This run uses the IHP SG13G2 PDK with a modified .lib file. The gates' delay, capacitance and power values were changed, so the results differ from those of the original IHP SG13G2. The other PDK files (.lef, .gds, wire RC) are unchanged.

<file path="src/rtl/tdc_pkg.sv">
// Shared types for the TDC tap decoder: FSM states, fine-width helper and
// the hit_time layout for the default 8-tap-per-phase, 16-bit coarse build.
package tdc_pkg;

    typedef enum logic [1:0] {
        ST_IDLE    = 2'd0,
        ST_ARMED   = 2'd1,
        ST_CAPTURE = 2'd2,
        ST_DEAD    = 2'd3
    } tdc_state_t;

    // Bits needed to index 4*length taps.
    function automatic int fine_w(input int length);
        int n;
        int w;
        n = 32'sd1;
        w = 32'sd0;
        while (n < (32'sd4 * length)) begin
            n = n * 32'sd2;
            w = w + 32'sd1;
        end
        return w;
    endfunction

    localparam int DEF_LENGTH   = 32'sd8;
    localparam int DEF_COARSE_W = 32'sd16;
    localparam int DEF_FINE_W   = fine_w(DEF_LENGTH);

    typedef struct packed {
        logic [DEF_COARSE_W-1:0] coarse;
        logic [DEF_FINE_W-1:0]   fine;
    } hit_time_t;

endpackage

</file>
<file path="src/rtl/tdc_hit_fifo.sv">
// Hit buffer: push/full write side, valid/ready read side with a registered
// head that holds its last value once the buffer runs empty.
module tdc_hit_fifo #(
    parameter int WIDTH = 21,
    parameter int DEPTH = 4
) (
    input  logic             clk,
    input  logic             rst,
    input  logic             push,
    input  logic [WIDTH-1:0] push_data,
    output logic             full,
    output logic             hit_valid,
    input  logic             hit_ready,
    output logic [WIDTH-1:0] hit_data
);

    localparam int AW = (DEPTH > 1) ? $clog2(DEPTH) : 1;

    logic [WIDTH-1:0] mem_r [DEPTH];
    logic [AW-1:0]    wr_ptr_r;
    logic [AW-1:0]    rd_ptr_r;
    logic [AW-1:0]    rd_next_s;
    logic [AW:0]      count_r;
    logic [AW:0]      count_next_s;
    logic [AW:0]      remain_s;
    logic             valid_r;
    logic [WIDTH-1:0] data_r;
    logic [WIDTH-1:0] data_next_s;
    logic             pop_s;
    logic             push_ok_s;
    logic             full_s;

    assign full_s    = (count_r == (AW+1)'(DEPTH));
    assign full      = full_s;
    assign hit_valid = valid_r;
    assign hit_data  = data_r;

    // A full buffer still takes a push when the head leaves in the same cycle.
    always_comb begin
        pop_s        = valid_r & hit_ready;
        push_ok_s    = push & (~full_s | pop_s);
        rd_next_s    = rd_ptr_r + AW'(pop_s);
        remain_s     = count_r - (AW+1)'(pop_s);
        count_next_s = remain_s + (AW+1)'(push_ok_s);
        if (count_next_s == {(AW+1){1'b0}}) begin
            data_next_s = data_r;
        end else if (remain_s == {(AW+1){1'b0}}) begin
            data_next_s = push_data;
        end else begin
            data_next_s = mem_r[rd_next_s];
        end
    end

    // Storage and pointer/head registers.
    always_ff @(posedge clk or posedge rst) begin
        if (rst) begin
            for (int i = 0; i < DEPTH; i++) begin
                mem_r[i] <= {WIDTH{1'b0}};
            end
            wr_ptr_r <= {AW{1'b0}};
            rd_ptr_r <= {AW{1'b0}};
            count_r  <= {(AW+1){1'b0}};
            valid_r  <= 1'b0;
            data_r   <= {WIDTH{1'b0}};
        end else begin
            if (push_ok_s) begin
                mem_r[wr_ptr_r] <= push_data;
            end
            wr_ptr_r <= wr_ptr_r + AW'(push_ok_s);
            rd_ptr_r <= rd_next_s;
            count_r  <= count_next_s;
            valid_r  <= (count_next_s != {(AW+1){1'b0}});
            data_r   <= data_next_s;
        end
    end

endmodule

</file>
<file path="src/rtl/tdc_tap_decoder.sv">
// Delay-line TDC decoder: synchronises taps, detects the token edge and
// buffers {coarse, fine} hits. Optional bubble correction: TDC_DEC_BUBBLE_FIX_EN.
module tdc_tap_decoder
    import tdc_pkg::*;
#(
    parameter int LENGTH     = 8,
    parameter int COARSE_W   = 16,
    parameter int FIFO_DEPTH = 4,
    parameter int DEAD_CYC   = 2
) (
    input  logic                                clk,
    input  logic                                rst,
    input  logic [4*LENGTH-1:0]                 taps,
    input  logic                                enable,
    output logic                                hit_valid,
    input  logic                                hit_ready,
    output logic [COARSE_W+fine_w(LENGTH)-1:0]  hit_time,
    output logic                                overflow,
    output logic [7:0]                          drop_cnt
);

    localparam int N      = 4 * LENGTH;
    localparam int FINE_W = fine_w(LENGTH);
    localparam int HW     = COARSE_W + FINE_W;

    logic [N-1:0]        t1_r;
    logic [N-1:0]        t2_r;
    logic                prev_zero_r;
    logic [COARSE_W-1:0] counter_r;
    tdc_state_t          state_r;
    tdc_state_t          state_next_s;
    logic [3:0]          dead_cnt_r;
    logic [FINE_W-1:0]   fine_r;
    logic [COARSE_W-1:0] coarse_r;
    logic                capture_s;
    logic                push_s;
    logic                full_s;
    logic                drop_s;
    logic [N-1:0]        search_s;
    logic [FINE_W-1:0]   hi_s;
    logic                overflow_r;
    logic [7:0]          drop_cnt_r;

    // Two-stage synchroniser, previous-zero history and free coarse counter.
    always_ff @(posedge clk or posedge rst) begin
        if (rst) begin
            t1_r        <= {N{1'b0}};
            t2_r        <= {N{1'b0}};
            prev_zero_r <= 1'b0;
            counter_r   <= {COARSE_W{1'b0}};
        end else begin
            t1_r        <= taps;
            t2_r        <= t1_r;
            prev_zero_r <= (t2_r == {N{1'b0}});
            counter_r   <= counter_r + COARSE_W'(1);
        end
    end

`ifdef TDC_DEC_BUBBLE_FIX_EN
    // Fill single-tap bubbles flanked by ones before the search.
    always_comb begin
        search_s = t2_r;
        for (int i = 1; i < N - 1; i++) begin
            search_s[i] = t2_r[i] | (t2_r[i-1] & t2_r[i+1]);
        end
    end
`else
    assign search_s = t2_r;
`endif

    // Highest set bit wins.
    always_comb begin
        hi_s = {FINE_W{1'b0}};
        for (int i = 0; i < N; i++) begin
            hi_s = search_s[i] ? FINE_W'(i) : hi_s;
        end
    end

    always_ff @(posedge clk or posedge rst) begin
        if (rst) begin
            state_r <= ST_IDLE;
        end else begin
            state_r <= state_next_s;
        end
    end

    // Next-state logic; disarming takes priority over a same-cycle edge.
    always_comb begin
        state_next_s = state_r;
        capture_s    = 1'b0;
        case (state_r)
            ST_IDLE: begin
                if (enable) begin
                    state_next_s = ST_ARMED;
                end else begin
                    state_next_s = ST_IDLE;
                end
            end
            ST_ARMED: begin
                if (!enable) begin
                    state_next_s = ST_IDLE;
                end else if ((t2_r != {N{1'b0}}) && prev_zero_r) begin
                    state_next_s = ST_CAPTURE;
                    capture_s    = 1'b1;
                end else begin
                    state_next_s = ST_ARMED;
                end
            end
            ST_CAPTURE: begin
                state_next_s = ST_DEAD;
            end
            ST_DEAD: begin
                if (dead_cnt_r != 4'd0) begin
                    state_next_s = ST_DEAD;
                end else if (enable) begin
                    state_next_s = ST_ARMED;
                end else begin
                    state_next_s = ST_IDLE;
                end
            end
            default: begin
                state_next_s = ST_IDLE;
            end
        endcase
    end

    // Dead-time countdown and hit latch.
    always_ff @(posedge clk or posedge rst) begin
        if (rst) begin
            dead_cnt_r <= 4'd0;
            fine_r     <= {FINE_W{1'b0}};
            coarse_r   <= {COARSE_W{1'b0}};
        end else begin
            if (state_r == ST_CAPTURE) begin
                dead_cnt_r <= 4'(DEAD_CYC - 1);
            end else if ((state_r == ST_DEAD) && (dead_cnt_r != 4'd0)) begin
                dead_cnt_r <= dead_cnt_r - 4'd1;
            end else begin
                dead_cnt_r <= dead_cnt_r;
            end
            if (capture_s) begin
                fine_r   <= hi_s;
                coarse_r <= counter_r;
            end
        end
    end

    assign push_s = (state_r == ST_CAPTURE);
    assign drop_s = push_s & full_s & ~(hit_valid & hit_ready);

    // Sticky overflow and saturating drop counter.
    always_ff @(posedge clk or posedge rst) begin
        if (rst) begin
            overflow_r <= 1'b0;
            drop_cnt_r <= 8'd0;
        end else if (drop_s) begin
            overflow_r <= 1'b1;
            if (drop_cnt_r != 8'hFF) begin
                drop_cnt_r <= drop_cnt_r + 8'd1;
            end
        end
    end

    assign overflow = overflow_r;
    assign drop_cnt = drop_cnt_r;

    tdc_hit_fifo #(
        .WIDTH (HW),
        .DEPTH (FIFO_DEPTH)
    ) u_fifo (
        .clk       (clk),
        .rst       (rst),
        .push      (push_s),
        .push_data ({coarse_r, fine_r}),
        .full      (full_s),
        .hit_valid (hit_valid),
        .hit_ready (hit_ready),
        .hit_data  (hit_time)
    );

endmodule

</file>
<file path="config.mk">
export PLATFORM = ihp-sg13g2
export DESIGN_NAME = tdc_tap_decoder
export DESIGN_NICKNAME = d
export VERILOG_FILES = /design/src/rtl/tdc_pkg.sv /design/src/rtl/tdc_hit_fifo.sv /design/src/rtl/tdc_tap_decoder.sv
export SDC_FILE = /design/constraint.sdc
export NUM_CORES = 1
export LEC_CHECK = 0
export ABC_AREA = 1
export BUFFER_PORTS_ARGS = -buffer_cell sg13g2_buf_2
export CORE_ASPECT_RATIO = 1.2
export CORE_MARGIN = 24
export CORE_UTILIZATION = 63
export CTS_CLUSTER_DIAMETER = 30
export CTS_CLUSTER_SIZE = 4
export DETAILED_ROUTE_END_ITERATION = 8
export LIB_FILES = /design/modified/sg13g2_stdcell_typ_1p20V_25C.lib
export PLACE_DENSITY_LB_ADDON = 0.05
export REMOVE_ABC_BUFFERS = 1
export SYNTH_ARGS = -nofsm -noshare
export SYNTH_HDL_FRONTEND = slang
export SYNTH_SLANG_ARGS = --single-unit
</file>
<file path="constraint.sdc">
create_clock -name clk -period 8.9 [get_ports clk]
set_clock_uncertainty 0.1 [all_clocks]
set_input_delay 0.89 -clock clk [delete_from_list [all_inputs] [get_ports clk]]
set_output_delay 0.89 -clock clk [all_outputs]
set_load 0.01 [all_outputs]
</file>
<file path="ihp-sg13g2_excerpts/config.mk">
# Excerpt of ihp-sg13g2/config.mk
# A value set with ?= is a default, which the design's own settings replace.
export DONT_USE_CELLS += \
sg13g2_lgcp_1 \
sg13g2_sighold \
sg13g2_slgcp_1 \
sg13g2_dfrbp_2
export CORE_MARGIN ?= 17.5
export PLACE_DENSITY ?= 0.65
export MIN_ROUTING_LAYER    ?= Metal2
export MAX_ROUTING_LAYER    ?= Metal5
</file>
<file path="ihp-sg13g2_excerpts/tech.lef">
# Excerpt of ihp-sg13g2/lef/sg13g2_tech.lef
LAYER Metal2
  TYPE ROUTING ;
  DIRECTION VERTICAL ;
  PITCH 0.48 ;
  WIDTH 0.20 ;
END Metal2
LAYER Metal3
  TYPE ROUTING ;
  DIRECTION HORIZONTAL ;
  PITCH 0.42 ;
  WIDTH 0.20 ;
END Metal3
LAYER Metal4
  TYPE ROUTING ;
  DIRECTION VERTICAL ;
  PITCH 0.48 ;
  WIDTH 0.20 ;
END Metal4
LAYER Metal5
  TYPE ROUTING ;
  DIRECTION HORIZONTAL ;
  PITCH 0.42 ;
  WIDTH 0.20 ;
END Metal5
# Excerpt of ihp-sg13g2/lef/sg13g2_stdcell.lef
SITE CoreSite
  CLASS CORE ;
  SIZE 0.48 BY 3.78 ;
END CoreSite
</file>
<file path="ihp-sg13g2_excerpts/setRC.tcl">
# Excerpt of ihp-sg13g2/setRC.tcl
# kohm/um and pF/um, for estimates until the routed wires are extracted.
set_layer_rc -layer Metal2 -resistance 2.53519E-03 -capacitance 1.69121E-04
set_layer_rc -layer Metal3 -resistance 1.54329E-03 -capacitance 1.82832E-04
set_layer_rc -layer Metal4 -resistance 6.31424E-04 -capacitance 1.66454E-04
set_layer_rc -layer Metal5 -resistance 6.84051E-04 -capacitance 8.57431E-05
set_wire_rc -signal -resistance 2.07259E-03 -capacitance 1.73072E-04
set_wire_rc -clock -resistance 2.48603E-03 -capacitance 1.44812E-04
</file>
<file path="ihp-sg13g2_excerpts/modified/cells.lib">
/* modified .lib (not the original values) */
/* Excerpt of the modified library that the flow read. Cells: for some kinds of gate, the type with
   the most instances after synthesis (run 1). Some cells of the worst setup path after synthesis
   (run 1) are included. Some of that path's arcs have their delay table, with only the index points
   near the path's slews and loads. Of an arc's conditions, only those that set its delay on the
   path are kept. Further tables are examples, with their first few index points only. Other cells,
   attributes and tables are omitted. */
/* /design/modified/sg13g2_stdcell_typ_1p20V_25C.lib (modified) */
library (sg13g2_stdcell_typ_1p20V_25C) {
  delay_model : table_lookup;
  capacitive_load_unit (1,pf);
  leakage_power_unit : "1pW";
  time_unit : "1ns";
  voltage_unit : "1V";
  nom_voltage : 1.2;
  power_lut_template (POWER_7x7ds1) {
    variable_1 : input_transition_time;
    variable_2 : total_output_net_capacitance;
  }
  lu_table_template (TIMING_DELAY_7x7ds1) {
    variable_1 : input_net_transition;
    variable_2 : total_output_net_capacitance;
  }
  power_lut_template (passive_POWER_7x1ds1) {
    variable_1 : input_transition_time;
  }
  cell (sg13g2_a21oi_1) {
    area : 9.072;
    cell_leakage_power : 146.531;
    pin (Y) {
      direction : "output";
      function : "!((A1*A2)+B1)";
      timing () {
        related_pin : "A1";
        timing_sense : negative_unate;
        timing_type : combinational;
        cell_rise (TIMING_DELAY_7x7ds1) {
          index_1 ("0.0186, 0.0966");
          index_2 ("0.001, 0.0234, 0.039");
          values ( \
            "0.0605142, 0.230527, 0.346669", \
            "0.0937157, 0.272399, 0.389089" \
          );
        }
      }
    }
    pin (A1) {
      direction : "input";
      capacitance : 0.00256183;
    }
    pin (A2) {
      direction : "input";
      capacitance : 0.00259207;
    }
    pin (B1) {
      direction : "input";
      capacitance : 0.00244655;
    }
  }
  cell (sg13g2_and4_1) {
    area : 14.5152;
    cell_leakage_power : 271.917;
    pin (X) {
      direction : "output";
      function : "(A*B*C*D)";
      timing () {
        related_pin : "A";
        timing_sense : positive_unate;
        timing_type : combinational;
        cell_rise (TIMING_DELAY_7x7ds1) {
          index_1 ("0.0186, 0.0966, 0.174");
          index_2 ("0.001, 0.0234");
          values ( \
            "0.0876129, 0.15142", \
            "0.110772, 0.175108", \
            "0.129687, 0.194729" \
          );
        }
      }
    }
    pin (A) {
      direction : "input";
      capacitance : 0.00182472;
    }
    pin (B) {
      direction : "input";
      capacitance : 0.00192176;
    }
    pin (C) {
      direction : "input";
      capacitance : 0.00191822;
    }
    pin (D) {
      direction : "input";
      capacitance : 0.00192435;
    }
  }
  cell (sg13g2_buf_1) {
    area : 7.2576;
    cell_leakage_power : 227.253;
    pin (X) {
      direction : "output";
      function : "A";
      timing () {
        related_pin : "A";
        timing_sense : positive_unate;
        timing_type : combinational;
        cell_rise (TIMING_DELAY_7x7ds1) {
          index_1 ("0.0186, 0.0966, 0.174");
          index_2 ("0.039, 0.0648, 0.108");
          values ( \
            "0.117579, 0.170806, 0.259717", \
            "0.142727, 0.195871, 0.284918", \
            "0.158614, 0.211846, 0.300774" \
          );
        }
      }
    }
    pin (A) {
      direction : "input";
      capacitance : 0.00208232;
    }
  }
  cell (sg13g2_dfrbpq_1) {
    area : 48.9888;
    cell_leakage_power : 760.669;
    pin (Q) {
      direction : "output";
      function : "IQ";
      timing () {
        related_pin : "CLK";
        timing_sense : non_unate;
        timing_type : rising_edge;
        cell_rise (TIMING_DELAY_7x7ds1) {
          index_1 ("0.0186, 0.0966, 0.174");
          index_2 ("0.001, 0.0234");
          values ( \
            "0.167254, 0.237065", \
            "0.207455, 0.277881", \
            "0.234921, 0.305218" \
          );
        }
      }
    }
    pin (CLK) {
      direction : "input";
      capacitance : 0.00274198;
      internal_power () {
        rise_power (passive_POWER_7x1ds1) {
          index_1 ("0.0186, 0.0966, 0.174");
          values ( \
            "0.0117096, 0.0113001, 0.0113281" \
          );
        }
      }
    }
    pin (D) {
      direction : "input";
      capacitance : 0.00140542;
    }
    pin (RESET_B) {
      direction : "input";
      capacitance : 0.00503579;
    }
    ff (IQ,IQN) {
      clear : "RESET_B'";
      clocked_on : "CLK";
      next_state : "D";
    }
  }
  cell (sg13g2_inv_1) {
    area : 5.4432;
    cell_leakage_power : 88.2045;
    pin (Y) {
      direction : "output";
      function : "!(A)";
      timing () {
        related_pin : "A";
        timing_sense : negative_unate;
        timing_type : combinational;
        cell_rise (TIMING_DELAY_7x7ds1) {
          index_1 ("0.0186, 0.0966");
          index_2 ("0.001, 0.0234");
          values ( \
            "0.0228268, 0.0942356", \
            "0.0442151, 0.141391" \
          );
        }
      }
    }
    pin (A) {
      direction : "input";
      capacitance : 0.0026954;
    }
  }
  cell (sg13g2_mux2_1) {
    area : 18.144;
    cell_leakage_power : 608.457;
    pin (X) {
      direction : "output";
      function : "(!S*A0)+(S*A1)";
      timing () {
        related_pin : "S";
        timing_sense : negative_unate;
        timing_type : combinational;
        when : "(A0 * !A1)";
        cell_fall (TIMING_DELAY_7x7ds1) {
          index_1 ("0.0186, 0.0966, 0.174");
          index_2 ("0.001, 0.0234");
          values ( \
            "0.173259, 0.255855", \
            "0.21499, 0.297496", \
            "0.241582, 0.323941" \
          );
        }
      }
    }
    pin (A0) {
      direction : "input";
      capacitance : 0.00219663;
    }
    pin (A1) {
      direction : "input";
      capacitance : 0.00227884;
    }
    pin (S) {
      direction : "input";
      capacitance : 0.00398974;
    }
  }
  cell (sg13g2_nand2_1) {
    area : 7.2576;
    cell_leakage_power : 99.1196;
    pin (Y) {
      direction : "output";
      function : "!(A*B)";
      timing () {
        related_pin : "A";
        timing_sense : negative_unate;
        timing_type : combinational;
        cell_rise (TIMING_DELAY_7x7ds1) {
          index_1 ("0.0186, 0.0966");
          index_2 ("0.001, 0.0234, 0.039");
          values ( \
            "0.0197647, 0.0755685, 0.113184", \
            "0.0380239, 0.112676, 0.151633" \
          );
        }
      }
      internal_power () {
        related_pin : "B";
        rise_power (POWER_7x7ds1) {
          index_1 ("0.0186, 0.0966, 0.174");
          index_2 ("0.001, 0.0234, 0.039");
          values ( \
            "0.00143861, 0.00154742, 0.00152922", \
            "0.00132611, 0.00144703, 0.00145086", \
            "0.0014119, 0.00140155, 0.00142892" \
          );
        }
      }
    }
    pin (A) {
      direction : "input";
      capacitance : 0.00245304;
    }
    pin (B) {
      direction : "input";
      capacitance : 0.0025314;
    }
  }
  cell (sg13g2_nand2_2) {
    area : 10.8864;
    pin (Y) {
      direction : "output";
      function : "!(A*B)";
      timing () {
        related_pin : "B";
        timing_sense : negative_unate;
        timing_type : combinational;
        cell_fall (TIMING_DELAY_7x7ds1) {
          index_1 ("0.0186, 0.0966, 0.174");
          index_2 ("0.001, 0.0468");
          values ( \
            "0.0291796, 0.115871", \
            "0.0498993, 0.148033", \
            "0.0615319, 0.175482" \
          );
        }
      }
    }
    pin (A) {
      direction : "input";
      capacitance : 0.00475288;
    }
    pin (B) {
      direction : "input";
      capacitance : 0.00485616;
    }
  }
  cell (sg13g2_nand2b_1) {
    area : 9.072;
    pin (Y) {
      direction : "output";
      function : "!(!A_N*B)";
      timing () {
        related_pin : "B";
        timing_sense : negative_unate;
        timing_type : combinational;
        cell_fall (TIMING_DELAY_7x7ds1) {
          index_1 ("0.0966, 0.174");
          index_2 ("0.001, 0.0234");
          values ( \
            "0.0532171, 0.14613", \
            "0.0656205, 0.172983" \
          );
        }
      }
    }
    pin (A_N) {
      direction : "input";
      capacitance : 0.00190585;
    }
    pin (B) {
      direction : "input";
      capacitance : 0.00257156;
    }
  }
  cell (sg13g2_nor2_1) {
    area : 7.2576;
    cell_leakage_power : 162.53;
    pin (Y) {
      direction : "output";
      function : "!(A+B)";
      timing () {
        related_pin : "B";
        timing_sense : negative_unate;
        timing_type : combinational;
        cell_rise (TIMING_DELAY_7x7ds1) {
          index_1 ("0.0186, 0.0966");
          index_2 ("0.001, 0.0234, 0.039");
          values ( \
            "0.0357981, 0.169563, 0.260557", \
            "0.0589015, 0.20522, 0.296315" \
          );
        }
      }
    }
    pin (A) {
      direction : "input";
      capacitance : 0.0026758;
    }
    pin (B) {
      direction : "input";
      capacitance : 0.00256877;
    }
  }
  cell (sg13g2_o21ai_1) {
    area : 9.072;
    cell_leakage_power : 262.145;
    pin (Y) {
      direction : "output";
      function : "!((A1+A2)*B1)";
      timing () {
        related_pin : "A1";
        timing_sense : negative_unate;
        timing_type : combinational;
        cell_rise (TIMING_DELAY_7x7ds1) {
          index_1 ("0.0186, 0.0966");
          index_2 ("0.001, 0.0234");
          values ( \
            "0.090236, 0.301896", \
            "0.12872, 0.345643" \
          );
        }
      }
      internal_power () {
        related_pin : "B1";
        rise_power (POWER_7x7ds1) {
          index_1 ("0.0186, 0.0966");
          index_2 ("0.001, 0.0234");
          values ( \
            "0.00122556, 0.00159721", \
            "0.00111457, 0.0014264" \
          );
        }
      }
    }
    pin (A1) {
      direction : "input";
      capacitance : 0.00367499;
    }
    pin (A2) {
      direction : "input";
      capacitance : 0.00364125;
    }
    pin (B1) {
      direction : "input";
      capacitance : 0.0034985;
    }
  }
  cell (sg13g2_xnor2_1) {
    area : 14.5152;
    cell_leakage_power : 475.231;
    pin (Y) {
      direction : "output";
      function : "!(A^B)";
      timing () {
        related_pin : "B";
        timing_sense : positive_unate;
        timing_type : combinational;
        when : "A";
        cell_fall (TIMING_DELAY_7x7ds1) {
          index_1 ("0.0186, 0.0966");
          index_2 ("0.001, 0.0234");
          values ( \
            "0.0755369, 0.17135", \
            "0.109156, 0.207502" \
          );
        }
      }
    }
    pin (A) {
      direction : "input";
      capacitance : 0.0053407;
    }
    pin (B) {
      direction : "input";
      capacitance : 0.00483389;
    }
  }
}
</file>
The following results are with the modified .lib, not the original.
**Use of the excerpt's cells after synthesis (run 1)**

Cells by type:

| library cell | count | area (µm²) |
|---|---|---|
| dfrbpq_1 | 230 | 11267.4 |
| nand2_1 | 211 | 1531.4 |
| o21ai_1 | 114 | 1034.2 |
| inv_1 | 82 | 446.3 |
| nor2_1 | 46 | 333.8 |
| buf_1 | 44 | 319.3 |
| a21oi_1 | 27 | 244.9 |
| mux2_1 | 21 | 381.0 |
| xnor2_1 | 20 | 290.3 |
| nand2_2 | 6 | 65.3 |
| nand2b_1 | 2 | 18.1 |
| and4_1 | 1 | 14.5 |
| types not in the excerpt (15) | 121 | 1186.5 |
| all cells | 925 | 17133.3 |

**Worst setup path after synthesis (run 1), arc by arc**

No wires, ideal clock.

- Path kind: input to register
- Input arrival: 0.8900 ns

Arc by arc:

| library cell | arc | transitions | input transition (ns) | load capacitance (pF) | arc delay (ns) | output arrival (ns) |
|---|---|---|---|---|---|---|
| nand2_2 | B->Y | rise->fall | 0.0000 | 0.0146 | 0.0493 | 0.9393 |
| xnor2_1 | B->Y | fall->fall | 0.0556 | 0.0075 | 0.1196 | 1.0589 |
| nor2_1 | B->Y | fall->rise | 0.0690 | 0.0106 | 0.1112 | 1.1701 |
| nand2b_1 | B->Y | rise->fall | 0.1120 | 0.0048 | 0.0719 | 1.2420 |
| xor2_1 | B->X | fall->fall | 0.0450 | 0.0051 | 0.1078 | 1.3498 |
| nand2_1 | A->Y | fall->rise | 0.0591 | 0.0126 | 0.0632 | 1.4130 |
| buf_1 | A->X | rise->rise | 0.0583 | 0.0403 | 0.1330 | 1.5460 |
| mux2_1 | S->X | rise->fall | 0.1271 | 0.0014 | 0.2270 | 1.7730 |

- Arrival: 1.7730 ns
- Data required time: 8.6665 ns
- Slack: 6.8934 ns

The following results are with the modified .lib, not the original.
==> impl_metrics.toml, run 1 <==
[outcome]
status = "finished with violations"
violations = "fanout limit"

[synth]
ys.flop_type = "dfrbpq_1"
seq_area_frac_synth = 0.658
synthDistinctLibCells = 27
avgSynthCellArea_um2 = 18.5
postSynthCellCount = 925
ys_seq_elements = 230
yosysWarningCount = 1
synth_area_um2 = 17100

[layout]
nNetsFinal = 1155
syn_to_final_growth_pct = 27.3
drive_gt1_frac = 0.152
final_cell_mix = "230 x dfrbpq_1, 211 x nand2_1, 114 x o21ai_1"
layout_commonest_cell = "dfrbpq_1"
n_antenna_cell = 0
fillerInstances = 870
stdcell_count = 1134

[timing]
fmax_mhz = 428
period_minus_slack_ns = 2.33
grt_setup_unrepaired = "false"
slew_viol_final = 0
setup_viol = 0
slew-limit-headroom = 0.860
fin_crit_sh = 0.262
tightest_slew_ns = 0.350
drv_fanout = 1
hold_viol_final = 0
tns_ns = 0

[detailed_routing]
antenna_left = 0
routedLengthmetal2_um = 16500
wl_metal3_um = 11000
finalWirelength_um = 29000
drtIter0Drc = 442
wl_per_cell_um = 25.6
via_per_inst = 6.20
routed-via-count = 7032
wl_metal4_um = 1520
drc = 0
first_pass_iters = 5

[setup_path]
path_max_fanout = 8
endpoint_kind = "flip-flop"
reg2regPathDepth = 12
critPathMostFrequentCell = "buf_1"
crit_chain = "buf_2, nand2_2, nand2_1, nor2b_1, inv_1, buf_1, buf_1, buf_1, nand2_1, nand3_1, nand3_1, o21ai_1, mux2_1"
reg2reg_slack_ns = 6.97
critical_path_class = "primary input to flip-flop"
cp.arrival_ns = 2.36
cpPeakStageDelay_ns = 0.25
rr_endpoint = "coarse_r[5]$_DFFE_PP0P_"
r2r_start = "search_s[30]$_DFF_PP0_"
start_kind = "primary input"
cpMaxStageDelayCell = "nor2b_1"
required_ns = 8.93

[place]
globalplace.congestion = 0.528
place_inst = 1037
io_buffer_count = 66
place_hpwl_um = 19800

[floorplanning]
die_area_um2 = 45400
taps = 0
start_util = 0.642
ioPinCount = 67
num_rows = 47
fp.coreArea_um2 = 26700
die_y_um = 229
die_w_um = 199

[grt]
antenna_found_initial = 0
grt_usage = 0.0883
grt_pass1_wl_um = 46900
grt_pass1_vias = 6960
grt_max_degree = 17
overflow = 0

[clock_network]
clock_sinks = 230
clk_latency_ns = 0.26
cts.path.max_buffers = 3
root_buffer = "buf_8"
tritoncts = "built"
ctsResizeCount = 0
cts_setup_buffers = 0
numCtsBuffers = 80
hold_buffers = 0
clk_pin_slew_worst_paths_ns = 0.01
ctsHtreeMaxLevel = 4

[power_and_ir_drop]
max-vdd-ir-drop_v = 0.00438
p_per_area_nw_per_um2 = 175
switchingPower_uw = 706
p_leak_nw = 852
power_frac_seq = 0.439
comb_power_share = 0.112
internal_power_mw = 3.12
power.clock.fraction = 0.450
sw_frac_of_total = 0.185

[run]
cap_viol_max_count = 0

[worst_hold_path]
hp-class = "flip-flop to flip-flop"
whs_path_depth = 0
hold_start = "t1_r[16]$_DFF_PP0_"
min_to = "search_s[16]$_DFF_PP0_"
routing by layer:
layer,up-vias,part of all wire,GRT usage
Metal1,3598,-,-
Metal2,3166,0.57,0.248
Metal3,262,0.38,0.117
Metal4,6,0.053,0.00374
Metal5,-,0.00072,0
synth_stat cells (4+ instances only):
master / instances / area [um^2]
dfrbpq_1: 230 / 11300
nand2_1: 211 / 1530
o21ai_1: 114 / 1030
inv_1: 82 / 446
nand3_1: 81 / 735
nor2_1: 46 / 334
buf_1: 44 / 319
a21oi_1: 27 / 245
mux2_1: 21 / 381
xnor2_1: 20 / 290
xor2_1: 8 / 116
inv_2: 6 / 43.5
nand2_2: 6 / 65.3
nor2b_1: 4 / 36.3
how the worst max path moves through the flow:
stage / slack (ns) / startpoint / end / depth (start not counted)
2_1_floorplan: 3.37 / rst / coarse_r[0]$_DFFE_PP0P_ / 1
6_report: 6.57 / hit_ready / u_fifo.hit_data[8]$_DFFE_PP0N_ / 13
5_1_grt: 6.42 / hit_ready / u_fifo.hit_data[8]$_DFFE_PP0N_ / 13
3_3_place_gp: 6.49 / hit_ready / u_fifo.hit_data[0]$_DFFE_PP0N_ / 11
4_1_cts: 6.60 / hit_ready / u_fifo.hit_data[8]$_DFFE_PP0N_ / 13
3_5_place_dp: 6.36 / hit_ready / u_fifo.hit_data[9]$_DFFE_PP0N_ / 13
through the flow:
stage / setup WS [ns] / utilization / cell area (um^2) / hold slack [ns] / power, mW
4_1_cts: 6.60 / 0.817 / 21800 / 0.0920 / 3.84
3_3_place_gp: 6.49 / 0.677 / 18100 / 0.0969 / 2.08
3_5_place_dp: 6.36 / 0.677 / 18100 / 0.0974 / 2.10
6_report: 6.57 / 0.817 / 21800 / 0.101 / 3.83
5_1_grt: 6.42 / 0.817 / 21800 / 0.0943 / 3.95
2_1_floorplan: 3.37 / - / 16800 / 0.0967 / 1.96
registers in the layout (all words and copies together) (netlist names):
register	flops
coarse_r	16
u_fifo.mem_r	84
state_r	2
t1_r	32
search_s	32
u_fifo.rd_ptr_r	2
overflow	1
counter_r	16
u_fifo.wr_ptr_r	2
fine_r	5
drop_cnt	8
u_fifo.hit_data	21
u_fifo.count_r	3
dead_cnt_r	4
prev_zero_r	1
u_fifo.hit_valid	1
area by class of cell:
class | count | area (um^2) | share of cell area
clock buffer | 81 | 3650 | 0.167
clock inverter | 16 | 98.0 | 0.00449
multi-input combinational | 562 | 5050 | 0.231
sequential | 230 | 11300 | 0.517
timing repair buffer | 157 | 1260 | 0.0577
inverter | 88 | 490 | 0.0225
power groups by stage:
stage	clock (mW)	sequential, mW	combinational, mW
global placement	0	1.68	0.398
detailed placement	0	1.68	0.414
CTS	1.73	1.68	0.428
floorplan	0	1.70	0.258
global route	1.78	1.69	0.478
finish	1.72	1.68	0.427
critical path, delay by kind of cell:
family                 cells  cell delay (ns)
buffers and inverters      5             0.66
AND/OR/NAND/NOR            6             0.58
multiplexers               1             0.16
AO/OA/AOI/OAI              1             0.08
kinds of logic (layout without fill, tap and decap cells):
| group | Yosys count | after routing | share of synthesized area |
|---|---|---|---|
| AOI/OAI and AO/OA | 145 | 145 | 0.0774 |
| xor gates and xnor gates | 28 | 28 | 0.0237 |
| DFF | 230 | 230 | 0.658 |
| and+or+nand+nor | 368 | 368 | 0.171 |
| muxes | 21 | 21 | 0.0222 |
| buffers and inverters | 133 | 342 | 0.0478 |
Note: power is estimated with default switching activity, not from simulation.
==> run 2, diff against run 1 <==
- ABC_AREA: 1 -> 0
- CORE_UTILIZATION: 63 -> 53
- clock period: 8.9 -> 2.1 ns (I/O delays scaled with it)
The following results are with the modified .lib, not the original.
==> impl_metrics.toml, run 2 <==
[detailed_routing]
wl_metal3_um = 11000
routedLengthmetal2_um = 16400
drc = 0
via_per_inst = 6.24
finalWirelength_um = 27900
wl_per_cell_um = 28.0
first_pass_iters = 4
wl_metal4_um = 460
antenna_left = 0
drtIter0Drc = 301
routed-via-count = 6199

[setup_path]
cp.arrival_ns = 1.78
cpPeakStageDelay_ns = 0.37
critical_path_class = "flip-flop to flip-flop"
cpMaxStageDelayCell = "nor3_1"
path_max_fanout = 8
endpoint_kind = "flip-flop"
start_kind = "flip-flop"
required_ns = 2.13
crit_chain = "nor2b_1, nand2_1, nor3_1, buf_1, mux2_1"

[run]
cap_viol_max_count = 0

[synth]
synth_most_common_cell = "dfrbpq_1"
synthDistinctLibCells = 31
seq_area_frac_synth = 0.659
yosys-top-cells-area = "dfrbpq_1 66%, mux2_1 13%, nor2_1 4.2%"
postSynthCellCount = 756
yosysWarningCount = 1
ys.flop_type = "dfrbpq_1"
netlist.area_leader.share = 0.659
synth_area_um2 = 17100
synth.largest_area_cell = "dfrbpq_1"
ys_seq_elements = 230
avgSynthCellArea_um2 = 22.6
synth.top_cells.by_count = "230 x dfrbpq_1, 118 x mux2_1, 100 x nor2_1"

[grt]
grt_usage = 0.0744
antenna_found_initial = 0
overflow = 0
grt_max_degree = 17
grt_pass1_wl_um = 45300
grt_pass1_vias = 6582

[layout]
seqCellArea_um2 = 11300
largest_register = "u_fifo.mem_r"
syn_to_final_growth_pct = 30.1
n_antenna_cell = 0
fillerInstances = 1241
final_cell_mix = "230 x dfrbpq_1, 118 x mux2_1, 100 x nor2_1"
stdcell_count = 994
largest_register_ffs = 84
nNetsFinal = 1015
drive_gt1_frac = 0.170
design_area_um2 = 22300
multi_input_area_um2 = 5370
layout_commonest_cell = "dfrbpq_1"

[place]
place_area_um2 = 18000
place_inst = 864
io_buffer_count = 66
globalplace.congestion = 0.500
place_hpwl_um = 18900

[clock_network]
ctsHtreeMaxLevel = 4
clock_sinks = 230
root_buffer = "buf_8"
tritoncts = "built"
ctsResizeCount = 0
clk_latency_ns = 0.26
numCtsBuffers = 81
cts.path.max_buffers = 3
clk_pin_slew_worst_paths_ns = 0.01

[timing]
grt_setup_unrepaired = "false"
period_minus_slack_ns = 1.75
fin_crit_sh = 0.834
tightest_slew_ns = 0.440
slew-limit-headroom = 0.825
hold_viol_final = 0
drv_fanout = 1
slew_viol_final = 0
setup_viol = 0
fmax_mhz = 571
whs_ns = 0.0377

[floorplanning]
num_rows = 51
die_y_um = 245
start_util = 0.542
ioPinCount = 67
fp.coreArea_um2 = 31600
taps = 0
die_w_um = 212
die_area_um2 = 51900

[power_and_ir_drop]
max-vdd-ir-drop_v = 0.00555
p_leak_nw = 1280
p_per_area_nw_per_um2 = 709
p_total_mw = 15.8

[outcome]
status = "finished with violations"
violations = "fanout limit"

[worst_hold_path]
hp-class = "primary input to flip-flop"
-- run 2: changes by cell type in the layout (fill, tap and decap cells not counted), moves of 54 or more --
cell,before,now
mux2_1,21,118
o21ai_1,114,23
nor2_1,46,100
nand2_1,211,29
nand3_1,81,13
inv_1,92,27
-- run 2: kinds of logic after synthesis --
family | Yosys count | synth area share
and+or+nand+nor | 229 | 0.114
DFF | 230 | 0.659
buffers and inverters | 59 | 0.0268
AOI/OAI and AO/OA | 92 | 0.0508
xor gates and xnor gates | 28 | 0.0238
muxes | 118 | 0.125
-- run 2: cell type report --
type | count | share of cell area
timing repair buffer | 180 | 0.0786
multi-input combinational | 467 | 0.241
clock buffer | 81 | 0.164
clock inverter | 17 | 0.00489
sequential | 230 | 0.506
inverter | 19 | 0.00465
-- run 2: final timing paths --
kind / start / endpoint / slack (ns) / depth (start not counted)
max: state_r[1]$_DFF_PP0_ / u_fifo.mem_r[66]$_DFFE_PP0P_ / 0.35 / 5
min: enable / state_r[0]$_DFF_PP0_ / 0.04 / 3
max reg2reg: state_r[1]$_DFF_PP0_ / u_fifo.mem_r[66]$_DFFE_PP0P_ / 0.35 / 5
min reg2reg: t1_r[10]$_DFF_PP0_ / search_s[10]$_DFF_PP0_ / 0.10 / 0
max in group asynchronous: rst / u_fifo.hit_data[13]$_DFFE_PP0N_ / 1.11 / 6
min in group asynchronous: rst / t1_r[25]$_DFF_PP0_ / 0.19 / 2
-- run 2: power breakdown --
part | switching (mW) | internal [mW]
combinational | 0.900 | 0.666
clock | 1.79 | 5.52
sequential | 0.134 | 6.77
-- run 2: stage by stage --
step / setup WS (ns) / TNS (ns) / util
detailed placement: 0.386 / 0 / 0.569
CTS: 0.342 / 0 / 0.705
finish: 0.349 / 0 / 0.705
global route: 0.209 / 0 / 0.705
floorplan: -2.75 / -633.35 / -
global placement: 0.449 / 0 / 0.569
-- run 2: timing repair --
item | in CTS | in global routing
setup endpoints to repair | 0 | 0
hold buffers | 32 | 0
setup buffers | 0 | 0
endpoints found under the hold margin | 32 | 0
-- run 2: critical path: cells and delay by family, from the launching register on --
family                 cells  cell delay, ns
muxes                      1            0.25
and+or+nand+nor            3            0.85
DFF                        1            0.21
buffers and inverters      1            0.21
-- run 2: layer usage --
metal,part of all wire,global-route usage,up-vias
Metal1,-,-,3281
Metal2,0.59,0.203,2830
Metal3,0.40,0.106,88
Metal4,0.017,0.0000859,0
Metal5,0,0,-
